--- src/rtl/hazard_ctrl.sv ---
// hazard_ctrl: E-stage forwarding, load-use / RAW bubbles, branch-redirect flush,
// data-memory freeze with wait-timeout detection, and saturating stall/flush counters.
module hazard_ctrl #(
   parameter int unsigned REG_AW      = 5,
   parameter int unsigned FWD_EN      = 1,
   parameter int unsigned MEM_TIMEOUT = 15,
   parameter int unsigned WAIT_W      = 4,
   parameter int unsigned CNT_W       = 32
) (
   input  logic              clk,
   input  logic              rst,
   input  logic [REG_AW-1:0] i_rs1_d,
   input  logic [REG_AW-1:0] i_rs2_d,
   input  logic [REG_AW-1:0] i_rs1_e,
   input  logic [REG_AW-1:0] i_rs2_e,
   input  logic [REG_AW-1:0] i_rd_e,
   input  logic              i_reg_write_e,
   input  logic              i_mem_read_e,
   input  logic              i_pc_src_e,
   input  logic [REG_AW-1:0] i_rd_m,
   input  logic              i_reg_write_m,
   input  logic              i_dmem_req_m,
   input  logic              i_dmem_ready_m,
   input  logic [REG_AW-1:0] i_rd_w,
   input  logic              i_reg_write_w,
   output logic [1:0]        o_forward_a_e,
   output logic [1:0]        o_forward_b_e,
   output logic              o_stall_f,
   output logic              o_stall_d,
   output logic              o_stall_e,
   output logic              o_stall_m,
   output logic              o_stall_w,
   output logic              o_flush_d,
   output logic              o_flush_e,
   output logic              o_mem_timeout,
   output logic [CNT_W-1:0]  o_stall_cnt,
   output logic [CNT_W-1:0]  o_flush_cnt
);

   typedef enum logic [0:0] {StRun, StWait} state_t;

   state_t            r_state, w_state_nxt;
   logic [WAIT_W-1:0] r_wait, w_wait_nxt;
   logic              r_timeout;
   logic [CNT_W-1:0]  r_stall_cnt;
   logic [CNT_W-1:0]  r_flush_cnt;

   logic w_frz, w_redirect, w_e_hit, w_m_hit, w_lu, w_raw, w_bubble;

   // Register x0 is hard-wired, so it never creates a dependency.
   function automatic logic f_hit(input logic [REG_AW-1:0] a, input logic [REG_AW-1:0] b);
      return (a != '0) && (a == b);
   endfunction

   assign w_frz      = i_dmem_req_m & ~i_dmem_ready_m;
   assign w_redirect = i_pc_src_e & ~w_frz;
   assign w_e_hit    = f_hit(i_rd_e, i_rs1_d) | f_hit(i_rd_e, i_rs2_d);
   assign w_m_hit    = f_hit(i_rd_m, i_rs1_d) | f_hit(i_rd_m, i_rs2_d);
   assign w_lu       = (FWD_EN != 0) & i_mem_read_e & i_reg_write_e & w_e_hit;
   // Without forwarding, W needs no check because the regfile writes through.
   assign w_raw      = (FWD_EN == 0) & ((i_reg_write_e & w_e_hit) | (i_reg_write_m & w_m_hit));
   assign w_bubble   = w_lu | w_raw;

   // Forwarding mux selects; M result has priority over W as it is younger.
   always_comb begin
      o_forward_a_e = 2'b00;
      o_forward_b_e = 2'b00;
      if (!rst && (FWD_EN != 0)) begin
         if (i_reg_write_m && f_hit(i_rs1_e, i_rd_m))      o_forward_a_e = 2'b10;
         else if (i_reg_write_w && f_hit(i_rs1_e, i_rd_w)) o_forward_a_e = 2'b01;
         if (i_reg_write_m && f_hit(i_rs2_e, i_rd_m))      o_forward_b_e = 2'b10;
         else if (i_reg_write_w && f_hit(i_rs2_e, i_rd_w)) o_forward_b_e = 2'b01;
      end
   end

   // Stall/flush decode with priority freeze > redirect > bubble.
   always_comb begin
      o_stall_f = 1'b0;
      o_stall_d = 1'b0;
      o_stall_e = 1'b0;
      o_stall_m = 1'b0;
      o_stall_w = 1'b0;
      o_flush_d = 1'b0;
      o_flush_e = 1'b0;
      if (!rst) begin
         if (w_frz) begin
            o_stall_f = 1'b1;
            o_stall_d = 1'b1;
            o_stall_e = 1'b1;
            o_stall_m = 1'b1;
            o_stall_w = 1'b1;
         end else if (w_redirect) begin
            o_flush_d = 1'b1;
            o_flush_e = 1'b1;
         end else if (w_bubble) begin
            o_stall_f = 1'b1;
            o_stall_d = 1'b1;
            o_flush_e = 1'b1;
         end
      end
   end

   // Next state and wait count; the count equals consecutive frozen edges so far.
   always_comb begin
      w_state_nxt = r_state;
      w_wait_nxt  = '0;
      unique case (r_state)
         StRun: begin
            if (w_frz) begin
               w_state_nxt = StWait;
               w_wait_nxt  = WAIT_W'(1);
            end
         end
         StWait: begin
            if (w_frz) begin
               w_wait_nxt = (r_wait == '1) ? r_wait : r_wait + WAIT_W'(1);
            end else begin
               w_state_nxt = StRun;
            end
         end
         default: w_state_nxt = StRun;
      endcase
   end

   // FSM state, wait counter and sticky timeout.
   always_ff @(posedge clk or posedge rst) begin
      if (rst) begin
         r_state   <= StRun;
         r_wait    <= '0;
         r_timeout <= 1'b0;
      end else begin
         r_state <= w_state_nxt;
         r_wait  <= w_wait_nxt;
         if (w_frz && (w_wait_nxt == WAIT_W'(MEM_TIMEOUT))) r_timeout <= 1'b1;
      end
   end

   // Saturating performance counters; lu/raw bubbles are not counted as flushes.
   always_ff @(posedge clk or posedge rst) begin
      if (rst) begin
         r_stall_cnt <= '0;
         r_flush_cnt <= '0;
      end else begin
         if (o_stall_f && (r_stall_cnt != '1)) r_stall_cnt <= r_stall_cnt + CNT_W'(1);
         if (w_redirect && (r_flush_cnt != '1)) r_flush_cnt <= r_flush_cnt + CNT_W'(1);
      end
   end

   assign o_mem_timeout = r_timeout;
   assign o_stall_cnt   = r_stall_cnt;
   assign o_flush_cnt   = r_flush_cnt;

endmodule

--- config.mk ---
export PLATFORM = ihp-sg13g2
export DESIGN_NAME = hazard_ctrl
export DESIGN_NICKNAME = d
export VERILOG_FILES = /design/src/rtl/hazard_ctrl.sv
export SDC_FILE = /design/constraint.sdc
export NUM_CORES = 1
export LEC_CHECK = 0
export BUFFER_PORTS_ARGS = -buffer_cell sg13g2_buf_4
export CAP_MARGIN = 0
export CORE_MARGIN = 24
export CORE_UTILIZATION = 52
export CTS_CLUSTER_SIZE = 7
export DETAILED_ROUTE_END_ITERATION = 10
export GPL_TIMING_DRIVEN = 0
export PLACE_DENSITY = 0.89
export RECOVER_POWER = 50
export SLEW_MARGIN = 20
export SYNTH_ARGS = -nofsm -noshare
export SYNTH_HDL_FRONTEND = slang
export SYNTH_SLANG_ARGS = --single-unit
--- constraint.sdc ---
create_clock -name clk -period 2.9 [get_ports clk]
set_clock_uncertainty 0.05 [all_clocks]
set_input_delay 0.435 -clock clk [delete_from_list [all_inputs] [get_ports clk]]
set_output_delay 0.435 -clock clk [all_outputs]
set_load 0.01 [all_outputs]
Word level (Yosys, flattened, before mapping)
Index checks and enable logic that the tools add are counted.
Widths: inputs -> output; s select.
{"block": "totals", "out_inout_bits": 76, "regBits": 70}
{"block": "classes", "n_eq_ne": 10, "n_reduce_logical": 16, "n_addsub": 3, "mux": 22, "n_bitwise": 8}
{"operator": "$add 32x1->32 const B", "n": 2}
{"operator": "$ne 32x32->1 const B", "n": 2}
{"operator": "$eq 5x5->1", "n": 6}
{"operator": "$mux 1", "n": 15}
{"operator": "$reduce_bool 5->1", "n": 3}
{"operator": "$logic_and 1x1->1", "n": 13}
{"operator": "$eq 4x4->1 const B", "n": 2}
{"operator": "$mux 2", "n": 4}
{"operator": "$mux 4", "n": 2}
{"operator": "$pmux 4 s2", "n": 1}
{"operator": "$add 4x1->4 const B", "n": 1}
{"operator": "$and 1x1->1", "n": 4}
{"operator": "$not 1->1", "n": 3}
{"operator": "$or 1x1->1", "n": 1}

Logic depth before layout (Yosys ltp)
{"block": "depth", "word_depth": 9, "mapped_depth": 7, "ltp_nobuf": 6}

Worst setup path before layout
No wires, ideal clock.
{"block": "synth_timing", "path_type": "input to register", "from": "input port rst", "to": "register r_stall_cnt[13], in the netlist o_stall_cnt[13]", "path_buffers": 1, "stages": 7, "setup_time_ps": 123, "setup_slack_ps": 156, "arrival_ps": 2570, "t_required_ps": 2727, "cell_sequence": "inv_1 > and2_1 > a221oi_1 > buf_2 > nor4_2 > nand4_1 > xnor2_1"}
{"block": "synth_between", "elab_chain_cells": 2}
{"element": "from (decl)", "line": "11", "rtl": "input logic rst,"}
{"element": "$mux 1", "line": "85", "rtl": "if (!rst) begin"}
{"element": "$logic_and 1x1->1", "line": "144", "rtl": "if (o_stall_f && (r_stall_cnt != '1)) r_stall_cnt <= r_stall_cnt + CNT_W'(1);"}
{"element": "to (signal assigned)", "line": "144"}
{"element": "to (decl)", "line": "45", "rtl": "logic [CNT_W-1:0] r_stall_cnt;"}
No other way between the ends.
A chain may end at the register's enable or synchronous reset.

Worst setup path after layout
{"block": "layout_timing", "from": "input port rst", "to": "output port o_stall_f"}
{"block": "layout_between", "elab_chain_cells": 1}
{"element": "$mux 1", "line": "85"}
{"element": "to (decl)", "line": "28", "rtl": "output logic o_stall_f,"}
No other way between the ends.

==> summary.md <==
| Metric | Value |
|---|---|
| Setup Fix Bufs, Post-CTS | 0 |
| Post-DP HPWL | around 12 mm |
| Critical path class | input pin to output port |
| DRC | 0 |
| CP Capture Type | output port |
| Netlist cell types | 26 |
| Max-cap violation count | 0 |
| Largest cells by area after synthesis | dfrbpq_1, xnor2_1, xor2_1 |
| Hold Slack | between 0.2 and 0.25 ns |
| DRT Pass-1 Iters | 4 |
| Max-fanout violation count | 1 |
| Yosys top cell area share | 0.529 |
| Post-Layout Cell Count | about 510 |
| Num ports | 120 |
| Clk buf depth | 2 |
| Post-layout util | 0.729 |
| Well Taps | 0 |
| Sw frac | 0.175 |
| Critical Path RT | 2.41 ns |
| GPL Wtd Cong | 0.530 |
| Layout net count | around 540 |
| Vias per cell | just under 6 |
| Post-cts resize count | 0 |
| Avg WL per Cell | 28.5 um |
| Hold crit path type | flop to flop |
| RSZ-0062 raised after global routing | no |
| Detailed Route Iter0 Violations | 188 |
| Final slew viol count | 0 |
| Clock transition at path regs | roughly 0.03 ns |
| Seq/Total Area, Yosys | 0.529 |
| Power share of the clock group | 0.296 |
| GRT Total Usage | 0.0780 |
| Core area | 11800 sq um |
| H-Tree Depth | 4 |
| GR Overflow Total | 0 |
| Hold Buf Count CTS | 0 |
| Outcome | finished with violations |
| Yosys warns | 1 |
| Reg area | about 3400 sq um |
| Fin crit share | 0.718 |
| Via count | roughly 3000 |
| CP Max Fanout | 7 |
| Share of cells above drive strength 1 | 0.210 |
| Initial Util | 0.550 |
| Die X | about 160 um |
| Initial antenna violation count | 0 |
| DIE AREA | approximately 25000 sq um |
| Max Freq | about 480 MHz |
| Tightest Pin Transition | 0.390 ns |
| Num CTS Buffers | 17 |
| Netlist Area Pre-Place | 6480 sq um |
| Clock sink count | 70 |
| Routed Antenna Nets | 0 |
| Int Pwr | 0.00194 W |
| Commonest non-fill, non-tap cell in the layout | buf_4 |
| Post-layout minimum cycle time | around 2.1 ns |
| Syn Nets | 388 |
| Max IR drop VDD | 6340 uV |
| First-pass GRT wire length | roughly 23 mm |
| N_diodes | 0 |
| Critical Path AT | 1.60 ns |
| Startpoint Class | input pin |
| Static leakage | roughly 270 nW |
| Sw Pwr | 0.000410 W |
| Syn Inst Count | 344 |
| Area growth, synth to finish | 32.6% |
| Comb pwr share | 0.091 |
| Synth Register Bits | 70 |
| Dominant cell type by area after synthesis | dfrbpq_1 |
| Vias in the first global route | between 3000 and 4000 |
| Sequential power share | 0.613 |
| CTS tree | built |
| Cells after DPL | approximately 480 |
| Rows | 28 |
| Max transition margin | 0.844 |
| # setup viols final | 0 |
| Commonest cells after routing, fill and taps aside | buf_4, dfrbpq_1, xnor2_1 |
| CTS root buf | buf_4 |
| Violated checks | fanout limit |
| Pwr/cell area | 273 nW/um^2 |
| Post-place instance area | approximately 8300 sq um |
| Routed WL | about 14 mm |
| Die height | 160 um |
| Pin count of the biggest net entering global routing | 17 |
| Area occupied by multi-input gates | between 2000 and 3000 sq um |
| Final Hold Viols | 0 |
| Cell area after layout | approximately 8600 sq um |
| Worst-Skew Late Latency | between 0.3 and 0.4 ns |
| Fillers | between 400 and 500 |
| Synth Area per Inst | 18.8 sq um |
| Port bufs | about 120 |
-- metrics by stage --
step / setup TNS [ns] / power (W) / worst slack [ns]
floorplan: 0 / 0.00154 / 0.156
global placement: -9.62 / 0.00168 / -0.406
detailed placement: 0 / 0.00169 / 0.761
CTS: 0 / 0.00238 / 0.824
global route: 0 / 0.00243 / 0.651
finish: 0 / 0.00235 / 0.819
-- cell families after synthesis --
logic type | after synthesis | share of synthesized area
mux | 4 | 0.0112
simple gates | 157 | 0.234
flops | 70 | 0.529
buf+inv | 15 | 0.0146
xor+xnor | 87 | 0.195
compound gates | 11 | 0.0165
-- final cells by class --
type | count | area share
clock buffers | 17 | 0.0456
flip-flops and latches | 70 | 0.399
inverters | 9 | 0.00570
multi-input cells | 259 | 0.344
plain buffers | 6 | 0.00528
repair buffers | 134 | 0.194
clock inverters | 10 | 0.00634
-- routing by layer --
layer / wire length, um / track usage / share of wire / up-vias
Metal5: 0 / 0 / 0 / -
Metal4: 286 / 0 / 0.020 / 0
Metal3: 5520 / 0.106 / 0.38 / 49
Metal2: 8610 / 0.219 / 0.60 / 1379
Metal1: - / - / - / 1558
-- path summary, 6_finish.rpt --
kind	slack [ns]	cells past startpoint	end	from
setup / recovery	0.82	10	o_stall_f	rst
hold / removal	0.24	2	o_flush_cnt[31]	o_flush_cnt[31]
setup reg to reg	1.15	8	o_flush_cnt[18]	o_flush_cnt[0]
hold reg to reg	0.24	2	o_flush_cnt[31]	o_flush_cnt[31]
max in group asynchronous	1.83	5	o_stall_cnt[16]	rst
min in group asynchronous	0.63	4	o_flush_cnt[8]	rst
-- power groups by stage --
stage / clock, W / sequential, W / combinational, W
after floorplan: 0 / 0.00146 / 0.0000805
after global placement: 0 / 0.00146 / 0.000224
after detailed placement: 0 / 0.00145 / 0.000233
after CTS: 0.000706 / 0.00144 / 0.000235
after global routing: 0.000746 / 0.00144 / 0.000236
final: 0.000695 / 0.00144 / 0.000214
-- registers in the layout, indices dropped and copies added, names as in the netlist --
register and count:
o_flush_cnt 32, o_stall_cnt 32, r_wait 4, o_mem_timeout 1
r_state 1
-- cells in the mapped netlist (all sizes together) --
master / number
xnor2: 63
nand4: 19
nand3: 30
nand2: 33
and3: 6
a22oi: 1
dfrbpq: 70
xor2: 24
or2: 1
nand2b: 5
inv: 9
nor2b: 4
and2: 15
o21ai: 2
mux2: 4
nor3: 9
and4: 11
nor2: 12
a221oi: 1
nor4: 12
a21oi: 7
buf: 6
-- worst max-delay path, cell delays in order --
cell,delay [ns]
buf_1,0.08
inv_1,0.04
buf_1,0.12
buf_1,0.21
and2_1,0.19
a221oi_1,0.06
buf_2,0.15
nor2_1,0.12
buf_1,0.10
buf_4,0.09
Power figures use the tool's default switching activity.
